<file path="src/rtl/mem_port_arbiter.sv">
// ---------------------------------------------------------------------------
// mem_port_arbiter
//
// Two-requester arbiter and sequencer for the single shared memory port of
// the MIPS core. Requester 0 is instruction fetch, requester 1 is load/store.
// One requester owns the port at a time. Its address, write data and write
// enable are registered onto the port. Read data comes back with a one-cycle
// completion pulse. A timeout error pulse is raised if memory never acks.
//
// Ports
//   iClk, iRst_n        clock; synchronous active-low reset
//   iReqX               request from requester X, held until oDoneX
//   iAddrX/iWdataX/iWeX transaction fields from requester X
//   oGntX               requester X owns the port
//   oDoneX              one-cycle completion pulse for requester X
//   oRdata              read data, valid while oDoneX is high
//   oErr                one-cycle pulse with oDoneX when the wait timed out
//   oSel                current or last owner; drives the 2:1 port selectors
//   oMemReq             memory request, high for the whole transaction
//   oMemAddr/oMemWdata/oMemWe  registered port fields
//   iMemAck, iMemRdata  memory completion and read data (used in BUSY only)
//
// State | meaning
// ------+----------------------------------------------------------------
// IDLE  | no transaction; arbitrate and capture the winning requester
// BUSY  | port frozen on the owner; wait for iMemAck or the timeout
// ---------------------------------------------------------------------------
module mem_port_arbiter #(
    parameter int WIDTH    = 32,
    parameter int MAX_WAIT = 255
) (
    input  logic             iClk,
    input  logic             iRst_n,
    input  logic             iReq0,
    input  logic [WIDTH-1:0] iAddr0,
    input  logic [WIDTH-1:0] iWdata0,
    input  logic             iWe0,
    input  logic             iReq1,
    input  logic [WIDTH-1:0] iAddr1,
    input  logic [WIDTH-1:0] iWdata1,
    input  logic             iWe1,
    output logic             oGnt0,
    output logic             oGnt1,
    output logic             oDone0,
    output logic             oDone1,
    output logic [WIDTH-1:0] oRdata,
    output logic             oErr,
    output logic             oSel,
    output logic             oMemReq,
    output logic [WIDTH-1:0] oMemAddr,
    output logic [WIDTH-1:0] oMemWdata,
    output logic             oMemWe,
    input  logic             iMemAck,
    input  logic [WIDTH-1:0] iMemRdata
);

    localparam logic [0:0] IDLE = 1'b0;
    localparam logic [0:0] BUSY = 1'b1;

    // Wide enough for the largest allowed MAX_WAIT (1023).
    localparam int CW = 10;

    logic [0:0]    state;
    logic [CW-1:0] waitCnt;
    logic          lastOwner;
    logic          pick;
    logic          timeoutHit;

    // Winner in IDLE: on a tie, the requester that did not own the port last.
    always_comb begin
        pick = 1'b0;
        if (iReq0 && iReq1) begin
            pick = ~lastOwner;
        end else if (iReq1) begin
            pick = 1'b1;
        end
    end

    assign timeoutHit = (waitCnt == CW'(MAX_WAIT - 1));

    always_ff @(posedge iClk) begin
        if (!iRst_n) begin
            state     <= IDLE;
            waitCnt   <= '0;
            lastOwner <= 1'b0;
            oGnt0     <= 1'b0;
            oGnt1     <= 1'b0;
            oDone0    <= 1'b0;
            oDone1    <= 1'b0;
            oRdata    <= '0;
            oErr      <= 1'b0;
            oSel      <= 1'b0;
            oMemReq   <= 1'b0;
            oMemAddr  <= '0;
            oMemWdata <= '0;
            oMemWe    <= 1'b0;
        end else begin
            oDone0 <= 1'b0;
            oDone1 <= 1'b0;
            oErr   <= 1'b0;
            case (state)
                IDLE: begin
                    if (iReq0 || iReq1) begin
                        state     <= BUSY;
                        waitCnt   <= '0;
                        oGnt0     <= ~pick;
                        oGnt1     <= pick;
                        oSel      <= pick;
                        oMemReq   <= 1'b1;
                        oMemAddr  <= pick ? iAddr1  : iAddr0;
                        oMemWdata <= pick ? iWdata1 : iWdata0;
                        oMemWe    <= pick ? iWe1    : iWe0;
                    end
                end
                BUSY: begin
                    // An ack on the timeout edge still counts as a normal completion.
                    if (iMemAck || timeoutHit) begin
                        state     <= IDLE;
                        oGnt0     <= 1'b0;
                        oGnt1     <= 1'b0;
                        oMemReq   <= 1'b0;
                        oDone0    <= ~oSel;
                        oDone1    <= oSel;
                        lastOwner <= oSel;
                        oRdata    <= iMemAck ? iMemRdata : '0;
                        oErr      <= ~iMemAck;
                    end else begin
                        waitCnt <= waitCnt + CW'(1);
                    end
                end
                default: state <= IDLE;
            endcase
        end
    end

endmodule

</file>
<file path="config.mk">
export PLATFORM = asap7
export DESIGN_NAME = mem_port_arbiter
export DESIGN_NICKNAME = d
export VERILOG_FILES = /design/src/rtl/mem_port_arbiter.sv
export SDC_FILE = /design/constraint.sdc
export NUM_CORES = 1
export LEC_CHECK = 0
export ABC_AREA = 0
export BUFFER_PORTS_ARGS = -buffer_cell BUFx2_ASAP7_75t_R
export CORE_ASPECT_RATIO = 0.5
export CORE_MARGIN = 1
export CORE_UTILIZATION = 45
export CORNER = TC
export CTS_CLUSTER_SIZE = 24
export DETAILED_ROUTE_END_ITERATION = 8
export GPL_TIMING_DRIVEN = 1
export PLACE_DENSITY = 0.74
export SLEW_MARGIN = 25
export SYNTH_ARGS = -nofsm -noshare
export SYNTH_HDL_FRONTEND = slang
export SYNTH_SLANG_ARGS = --single-unit
export TNS_END_PERCENT = 100
</file>
<file path="constraint.sdc">
# times in ps, capacitances in fF
create_clock -name iClk -period 325 [get_ports iClk]
set_clock_uncertainty 15 [all_clocks]
set_input_delay 32.5 -clock iClk [delete_from_list [all_inputs] [get_ports iClk]]
set_output_delay 32.5 -clock iClk [all_outputs]
set_load 1 [all_outputs]
</file>
# Yosys cells after proc, flatten, opt, wreduce, memory -nomap -nowiden
# Index checks and enable logic that the tools add are counted.
# word_totals
out_inout_bits	104
ff_bits	116
inputBits	167
# op_classes
n_eq_ne	4
reduce_logical	8
n_bitwise	5
muxes	19
n_addsub	1
# ops
operator	n
2-to-1 mux 32 bit	3
2-to-1 mux 10 bit	2
one-hot mux 10 bit (2 select lines)	1
adder 10 x 1 -> 10 bit (second input constant)	1
equality test 10 x 8 -> 1 bit (second input constant)	1
2-to-1 mux 1 bit	9
one-hot mux 1 bit (2 select lines)	4
AND reduction 2 bit	4
NOT 1 bit	5
inequality test 2 bit (second input constant)	2
AND reduction 3 bit	1
logical OR 1 bit	2
inequality test 2 x 1 -> 1 bit (second input constant)	1
logical AND 1 bit	1

# Longest topological paths before layout
# Gate-level depths: netlist of the first run.
# logic_depth
ltp_word	5
depth_mapped	7
mapped_depth_nobuf	5

# Worst setup path after synthesis of the first run
# Ideal clock, no wire load.
# synth_path
kind	reg-to-reg
startpoint	register waitCnt[5]
endpoint	register oRdata[21]
t_required_ps	303.7
arrival_ps	269.1
period_less_slack_ps	290.4
path_slack_ps	34.6
n_path_buf	1
path_stages_with_launch	7
cell_sequence	DFFHQNx1 -> OR3x1 -> OR5x1 -> AO21x2 -> AND2x4 -> BUFx6f -> AO32x1
# synth_between
elab_chain_cells	3
# synth_rtl
element	line_no	rtl
start, declared	64	logic [CW-1:0] waitCnt;
start signal, assigned	128	waitCnt <= waitCnt + CW'(1);
equality test 10 x 8 -> 1 bit	79	assign timeoutHit = (waitCnt == CW'(MAX_WAIT - 1));
logical OR 1 bit	117	if (iMemAck || timeoutHit) begin
AND reduction 2 bit (no line)	n/a	
end signal, assigned	125	oRdata <= iMemAck ? iMemRdata : '0;
end, declared	46	output logic [WIDTH-1:0] oRdata,
# Every way passes these cells.
# A chain may end at the register's enable or synchronous reset.

# Worst setup path in the final report of the first run
# layout_path
startpoint	register waitCnt[6]
endpoint	register oRdata[12]
# Same word-level chain as after synthesis.

==> results of run 1 <==
synthesized netlist by cell type, drive strengths merged:
| library cell | number |
|---|---|
| AO21 | 6 |
| DFFHQN | 116 |
| AND2 | 136 |
| NAND2 | 7 |
| BUF | 47 |
| OR2 | 3 |
| AO32 | 34 |
| INV | 112 |
| OA211 | 69 |
| OR5 | 3 |
| OAI21 | 7 |
| AOI21 | 4 |
| NOR2 | 2 |
| AND3 | 9 |
| XOR2 | 1 |
| OR3 | 72 |
| OA21 | 4 |
| AND4 | 1 |
worst max-delay path: cells and delay by family, from the launching register on:
kind,cells,cell delay (ps)
AO/OA/AOI/OAI,2,78
buffers and inverters,1,20
flip-flops,1,57
AND/OR/NAND/NOR,3,138
timing repair:
item                                    CTS  global route
setup buffers                             0             4
hold buffers                            103             0
endpoints found under the setup margin    0             8
hold endpoints to repair                 39             0
resized for setup                         0             1
state kept, by name, summed over array words and instances (netlist names):
name and cells:
lastOwner 1, oDone0 1, oDone1 1, oErr 1
oGnt0 1, oGnt1 1, oMemAddr 32, oMemReq 1
oMemWdata 32, oMemWe 1, oRdata 32, oSel 1
state 1, waitCnt 10
kinds of logic (layout without fill, tap and decap cells):
group / count (synthesis) / in the layout / synth area share
flops: 116 / 116 / 0.437
xor+xnor: 1 / 1 / 0.00207
buf+inv: 159 / 534 / 0.111
compound gates: 124 / 124 / 0.184
simple gates: 233 / 233 / 0.266
power by group:
| part | total (W) | internal (W) | switching (W) |
|---|---|---|---|
| Sequential | 0.000478 | 0.000468 | 0.00000995 |
| Clock | 0.000454 | 0.000242 | 0.000211 |
| Combinational | 0.000254 | 0.000146 | 0.000107 |
| Total | 0.00119 | 0.000857 | 0.000328 |
worst paths after layout:
kind | startpoint | to | slack [ps] | cells past startpoint
min reg2reg | oSel | oDone0 | 44 | 1
max | waitCnt[6] | oRdata[12] | 6 | 6
min | iWdata1[16] | oMemWdata[16] | 2 | 4
max reg2reg | waitCnt[6] | oRdata[12] | 6 | 6
through the flow:
step | setup WS [ps] | hold WS, ps | total power, W
2_1_floorplan | 34.6 | 27.9 | 0.000645
5_1_grt | 1.00 | 0.0672 | 0.00122
3_5_place_dp | 24.1 | 44.2 | 0.000722
3_3_place_gp | 28.0 | 44.2 | 0.000721
6_report | 6.47 | 2.02 | 0.00119
4_1_cts | 3.80 | 0.333 | 0.00119
area by class of cell:
| type | count | area [um^2] | area share |
|---|---|---|---|
| clock buffers | 17 | 3.37 | 0.0306 |
| multi-input cells | 358 | 35.0 | 0.318 |
| repair buffers | 390 | 28.7 | 0.261 |
| well taps | 68 | 1.98 | 0.0180 |
| clock inverters | 15 | 2.14 | 0.0195 |
| inverters | 112 | 4.90 | 0.0446 |
| flip-flops and latches | 116 | 33.8 | 0.308 |
layer usage:
metal,vias up,wire [um]
M4,182,217
M3,512,918
M2,3486,700
M5,0,163
M7,-,0
M1,2828,-
M6,0,0
==> summary.txt, run 1 <==
Outcome
  – Status: complete, no violations

Yosys
  – Syn avg cell area: 0.122 um^2
  – Cell count after synthesis: 633
  – Synth top area cells: DFFHQNx1 (44%), AND2x2 (15%), OA211x2 (10%), OR3x1 (8.1%), INVx1 (6.3%)
  – Synth warn: 1
  – Sequential fraction of the synthesis area: 0.437
  – Post-Syn Nets: 800
  – Biggest area consumer among synthesized cells: DFFHQNx1
  – Synth top area share: 0.437
  – #FFs+latches synth: 116
  – Post-Syn Area: 77.3 um^2
  – Post-synth cell types: 21

Cells and area
  – Non-filler cells, final: 1076
  – P&R area growth vs syn: 42.2%
  – Final net count: 1162
  – Most frequent cells in the layout: BUFx2 (373), AND2x2 (135), DFFHQNx1 (116)
  – Filler cells: roughly 890
  – N_diodes: 0
  – Share of cells above drive strength 1: 0.631
  – Commonest non-fill, non-tap cell in the layout: BUFx2
  – Post-Layout Inst Area: 110 um^2
  – Post-Route Utilization: 0.648

Setup path
  – Worst-path cell chain: OR3x1 -> OR5x1 -> AO21x2 -> AND2x6 -> AO32x1 -> BUFx2
  – CP startpoint kind: flip-flop
  – CP max stage cell: OR5x1
  – CP Capture Type: flip-flop
  – Critical Path AT: between 300 and 400 ps
  – Worst-path maximum fanout: 33
  – Worst endpoint required time: 387 ps
  – WS Path Type: reg -> reg
  – Max stage delay on crit path: 63 ps

Timing
  – Pins Over Slew Limit: 0
  – Worst slew margin: 0.622
  – RSZ-0062 raised after global routing: no
  – Finish-stage setup viols: 0
  – Setup TNS: 0 ps
  – F_max: 3140 MHz
  – Final min period: 319 ps
  – Final period utilization: 0.980
  – Final hold vios: 0
  – Slew @ Worst Pin: 121 ps

Drt
  – Vias per cell: 6.51
  – Via count: 7008
  – Total iterations of the first detailed-routing run: 4
  – Remaining antenna violation count: 0
  – Drt total wl: 2000 um
  – DRT iter0 DRCs: about 120
  – Routed length per instance: 1.86 um
  – Drt drc: 0

Global route
  – GRT busiest layer: M2
  – First-pass GRT wire length: 3210 um
  – Vias in the first global route: 6927
  – Global Route Usage Sum: 0.106
  – Largest net degree at the start of global routing: 68
  – Gr ovfl total: 0
  – Grt M2 use: 0.217
  – GRT M4 Usage: 0.0399
  – M3 Use GR: 0.216

Place
  – Placed Instances: 937
  – Routability cong.: 0.540
  – IO buf count: 270
  – Placement Cell Area: 96.5 um^2
  – Dpl hpwl: about 1400 um

Power
  – VDD IR max: about 5000 uV
  – PD cells: 10800 nW/um^2
  – Leakage Power: 101 nW

Die
  – Die area: 231 um^2
  – Initial Util: 0.456
  – Rows: 34
  – Chip Height: 11.3 um
  – Core area: 170 um^2
  – Die Wd: 20.5 um
  – Top-Level Pins: 271

Flow run
  – Max cap viols: 0

CTS
  – CTS root buf: BUFx4
  – Num CTS Buffers: 17
  – CTS tree: done
  – Clock sinks: 116
  – Htree depth: 4
  – Bufs on Longest Clock Path: 2
  – Clock Latency Late Sink: 82 ps
  – Clk slew on worst S/H paths: ~16 ps

Hold path
  – Worst Hold Class: in -> reg
Note: power is estimated with default switching activity, not from simulation.
==> run 2, diff against run 1 <==
CTS_BUF_LIST = BUFx4_ASAP7_75t_R BUFx8_ASAP7_75t_R BUFx16f_ASAP7_75t_R   (was default)
==> summary.txt, run 2 (same netlist as run 1, synthesis figures left out) <==
Cells and area
  – Non-filler cells, final: between 1000 and 1500
  – P&R area growth vs syn: 69.9%
  – Reg area: 33.8 um^2
  – Largest registers: oMemAddr: 32 flops, oMemWdata: 32 flops, oRdata: 32 flops
  – Filler cells: approximately 740
  – Commonest non-fill, non-tap cell in the layout: BUFx2
  – Multi-input gate area: about 35 um^2
  – N_diodes: 0
  – Share of cells above drive strength 1: 0.709
  – Most frequent cells in the layout: BUFx2 (647), AND2x2 (135), DFFHQNx1 (116)
  – Final net count: 1432

Setup path
  – R2r startpoint: lastOwner
  – CP startpoint kind: flip-flop
  – CP Capture Type: flip-flop
  – Worst endpoint required time: approximately 400 ps
  – Worst reg2reg setup slack: 8 ps
  – WS Path Type: reg -> reg
  – CP max stage cell: DFFHQNx1
  – Worst-path cell chain: OA21x2 -> BUFx6f -> AND2x2 -> OR3x1 -> BUFx2 -> OA211x2 -> BUFx2
  – FF-to-FF path depth: 7
  – RR Endpoint: oMemAddr[25]
  – Max stage delay on crit path: 64 ps
  – Critical Path AT: 397 ps
  – Worst-path maximum fanout: between 60 and 70
  – CP dominant cell by count: BUFx2

Place
  – IO buf count: 270
  – Placed Instances: 937
  – Dpl hpwl: 1380 um
  – Routability cong.: ~0.54

Die
  – Rows: 34
  – Chip Height: 11.3 um
  – Initial Util: 0.456
  – Die Wd: 20.5 um
  – Top-Level Pins: 271
  – Core area: 170 um^2
  – Die area: roughly 230 um^2

Global route
  – Gr ovfl total: 0
  – M3 Use GR: 0.232
  – GRT M4 Usage: 0.0402
  – First-pass GRT wire length: 3350 um
  – GRT busiest layer: M3
  – Grt M2 use: 0.220
  – Global Route Usage Sum: 0.110
  – Vias in the first global route: 7556
  – Largest net degree at the start of global routing: 68

CTS
  – Clock sinks: 116
  – Clk slew on worst S/H paths: 14 ps
  – CTS tree: done
  – Post-CTS Setup Inserts: 0
  – Htree depth: 4
  – Bufs on Longest Clock Path: 2
  – CTS root buf: BUFx4
  – Num CTS Buffers: 17
  – Clock Latency Late Sink: 103 ps
  – Resized Gates After CTS: 0

Timing
  – Final hold vios: 1
  – Pins Over Slew Limit: 0
  – Final min period: around 320 ps
  – F_max: 3160 MHz
  – Worst slew margin: 0.618
  – Setup TNS: 0 ps
  – Slew @ Worst Pin: 122 ps
  – Finish-stage setup viols: 0
  – Hold Slack: -0.176 ps
  – Final period utilization: 0.975
  – RSZ-0062 raised after global routing: no

Power
  – Leakage Power: between 100 and 150 nW
  – VDD IR max: ~6800 uV
  – Overall Power: 0.00143 W
  – PD cells: 10900 nW/um^2

Hold path
  – Worst Hold Class: in -> reg
  – Hold Startpoint: iRst_n
  – Hold Path Stages: 3
  – Worst Hold Path EP: oGnt1

Outcome
  – Violated checks: hold timing
  – Status: finished, violations left

Flow run
  – Max cap viols: 0

Drt
  – Remaining antenna violation count: 0
  – Vias per cell: 6.38
  – Total iterations of the first detailed-routing run: 4
  – Routed length per instance: 1.84 um
  – Drt total wl: 2480 um
  – Via count: 8593
  – Drt drc: 0
  – DRT iter0 DRCs: 147
==> run 2: changes by cell type in the layout (fill, tap and decap cells not counted), sizes merged <==
cell  previous run  this run
BUF            407       677
==> run 2: layer usage <==
| layer | routed length, um | vias to the layer above |
|---|---|---|
| M3 | 1240 | 669 |
| M4 | 268 | 199 |
| M5 | 184 | 0 |
| M2 | 783 | 4357 |
| M6 | 0 | 0 |
| M7 | 0 | - |
| M1 | - | 3368 |
==> run 2: per-stage QoR <==
step | area (um^2) | worst slack [ps] | util
global route | 131 | 4.95 | 0.775
floorplan | 77.3 | 34.6 | -
finish | 131 | 8.10 | 0.775
detailed placement | 96.5 | 24.1 | 0.569
global placement | 96.5 | 28.0 | 0.569
CTS | 118 | 17.3 | 0.698
==> run 2: worst max-delay path by stage <==
| stage | end | cells after the start | from |
|---|---|---|---|
| detailed placement | oRdata[14] | 5 | waitCnt[3] |
| global route | oRdata[0] | 5 | waitCnt[6] |
| finish | oMemAddr[25] | 7 | lastOwner |
| global placement | oRdata[11] | 5 | waitCnt[3] |
| floorplan | oRdata[21] | 6 | waitCnt[5] |
| CTS | oRdata[7] | 5 | waitCnt[6] |
==> run 2: worst max-delay path: cells and delay by family (launching register included) <==
kind / cells / cell delay (ps)
buffers and inverters: 3 / 73
AND/OR/NAND/NOR: 2 / 69
AO/OA/AOI/OAI: 2 / 66
flip-flops: 1 / 64
==> run 2: power breakdown <==
| group | internal, W | switching, W |
|---|---|---|
| sequential | 0.000469 | 0.0000103 |
| clock | 0.000375 | 0.000241 |
| combinational | 0.000205 | 0.000131 |
==> run 2: repair_timing <==
action	4_1_cts	5_1_grt
hold buffers	198	179
endpoints found under the hold margin	111	66
endpoints found under the setup margin	0	0
==> run 2: area by class of cell <==
| cell class | count | area share |
|---|---|---|
| tap | 68 | 0.0151 |
| multi-input combinational | 358 | 0.266 |
| inverter | 112 | 0.0373 |
| clock inverter | 15 | 0.0163 |
| timing repair buffer | 660 | 0.368 |
| clock buffer | 17 | 0.0398 |
| sequential | 116 | 0.257 |
==> run 3, diff against run 2 <==
PLACE_DENSITY = 0.76   (was 0.74)
==> summary.txt, run 3 (same netlist as run 1, synthesis figures left out) <==
Timing
  – Worst slew margin: 0.634
  – Slew @ Worst Pin: about 120 ps
  – RSZ-0062 raised after global routing: no
  – Final period utilization: 0.992
  – Setup TNS: 0 ps
  – Pins Over Slew Limit: 0
  – Final hold vios: 0
  – Final min period: approximately 320 ps
  – Setup WS post-layout: 2.61 ps
  – F_max: between 3000 and 4000 MHz
  – Finish-stage setup viols: 0

CTS
  – CTS tree: done
  – CTS root buf: BUFx4
  – Clk slew on worst S/H paths: 15 ps
  – Clock Latency Late Sink: 103 ps
  – Clock sinks: 116
  – Bufs on Longest Clock Path: 2
  – Resized Gates After CTS: 0
  – Post-CTS Setup Inserts: 0
  – Num CTS Buffers: 17
  – Htree depth: 4

Setup path
  – Setup crit end: oMemWdata[16]
  – Critical Path Start: lastOwner
  – Worst endpoint required time: 407 ps
  – WS Path Type: reg -> reg
  – RR Endpoint: oMemWdata[16]
  – CP startpoint kind: flip-flop
  – R2r startpoint: lastOwner
  – Worst reg2reg setup slack: roughly 2.6 ps
  – CP Capture Type: flip-flop
  – Critical Path AT: 405 ps
  – FF-to-FF path depth: 7
  – Worst-path maximum fanout: 27

Die
  – Top-Level Pins: ~270
  – Core area: around 170 um^2
  – Rows: 34
  – Die area: between 200 and 250 um^2
  – Die Wd: 20.5 um
  – Chip Height: 11.3 um
  – Initial Util: 0.456

Cells and area
  – Filler cells: 705
  – N_diodes: 0
  – P&R area growth vs syn: 71.8%
  – Share of cells above drive strength 1: 0.711
  – Largest registers: oMemAddr: 32 flops, oMemWdata: 32 flops, oRdata: 32 flops
  – Final net count: 1443
  – Most frequent cells in the layout: BUFx2 (657), AND2x2 (135), DFFHQNx1 (116)
  – Commonest non-fill, non-tap cell in the layout: BUFx2

Outcome
  – Status: complete, no violations

Drt
  – DRT iter0 DRCs: 199
  – Total iterations of the first detailed-routing run: 4
  – Drt drc: 0
  – Vias per cell: 6.45
  – Routed length per instance: 1.91 um
  – Via count: a little under 9000
  – Remaining antenna violation count: 0
  – Drt total wl: 2590 um

Hold path
  – Worst Hold Class: in -> reg

Place
  – Dpl hpwl: roughly 1400 um
  – Routability cong.: 0.553
  – Setup WS pre-CTS: 24.1 ps
  – IO buf count: 270

Global route
  – First-pass GRT wire length: approximately 3400 um
  – Global Route Usage Sum: 0.112
  – Vias in the first global route: 7495
  – Largest net degree at the start of global routing: 62
  – Gr ovfl total: 0

Power
  – PD cells: 11000 nW/um^2
  – Leakage Power: 125 nW
  – VDD IR max: between 7000 and 8000 uV

Flow run
  – Max cap viols: 0
run 3: changes by cell type in the layout (fill, tap and decap cells not counted), sizes merged:
cell     change
BUF         +11
CKINVDC      +1
OA21         +1
INV          -2
run 3: stage by stage:
step	hold WS (ps)	area [um^2]	power [W]	utilization	std cells
floorplan	27.9	77.3	0.000645	-	633
global route	0.189	133	0.00149	0.783	1357
finish	0.743	133	0.00146	0.783	1357
global placement	43.8	96.7	0.000722	0.570	937
detailed placement	44.7	96.7	0.000723	0.570	937
CTS	-30.6	119	0.00140	0.701	1167
run 3: critical path, stage by stage (launching register included):
cell	delay [ps]
DFFHQNx1	70
OA21x2	52
BUFx6f	35
AND2x2	30
OR3x1	28
BUFx2	20
OA211x2	34
BUFx2	20
run 3: where the power goes:
group	switching, W	internal (W)
Combinational	0.000135	0.000208
Sequential	0.0000110	0.000469
Clock	0.000241	0.000393
run 3: final cells by class:
| cell class | instances | area (um^2) | area share |
|---|---|---|---|
| flip-flops and latches | 116 | 33.8 | 0.255 |
| multi-input cells | 359 | 35.1 | 0.264 |
| repair buffers | 670 | 49.3 | 0.371 |
| clock buffers | 18 | 5.55 | 0.0418 |
| clock inverters | 14 | 2.23 | 0.0168 |
| inverters | 112 | 4.90 | 0.0369 |
| well taps | 68 | 1.98 | 0.0149 |
run 3: worst min path at each step:
stage,startpoint,to,slack [ps],depth (start not counted)
after floorplan,iMemRdata[21],oRdata[21],28,1
after global placement,oSel,oDone0,44,1
after detailed placement,oSel,oDone0,45,1
after CTS,iMemRdata[14],oRdata[14],-31,4
after global routing,iAddr1[27],oMemAddr[27],0.2,5
final,iWdata0[31],oMemWdata[31],0.7,5
run 3: timing repair:
action / 4_1_cts / 5_1_grt
setup endpoints to repair: 0 / 18
hold buffers: 198 / 189
endpoints found under the hold margin: 112 / 68
run 3: metal layers:
| metal | vias up | wire length [um] | global-route usage |
|---|---|---|---|
| M1 | 3392 | - | - |
| M2 | 4438 | 781 | 0.219 |
| M6 | 0 | 0 | 0 |
| M5 | 0 | 187 | 0.0446 |
| M7 | - | 0 | 0 |
| M4 | 212 | 254 | 0.0372 |
| M3 | 715 | 1370 | 0.244 |
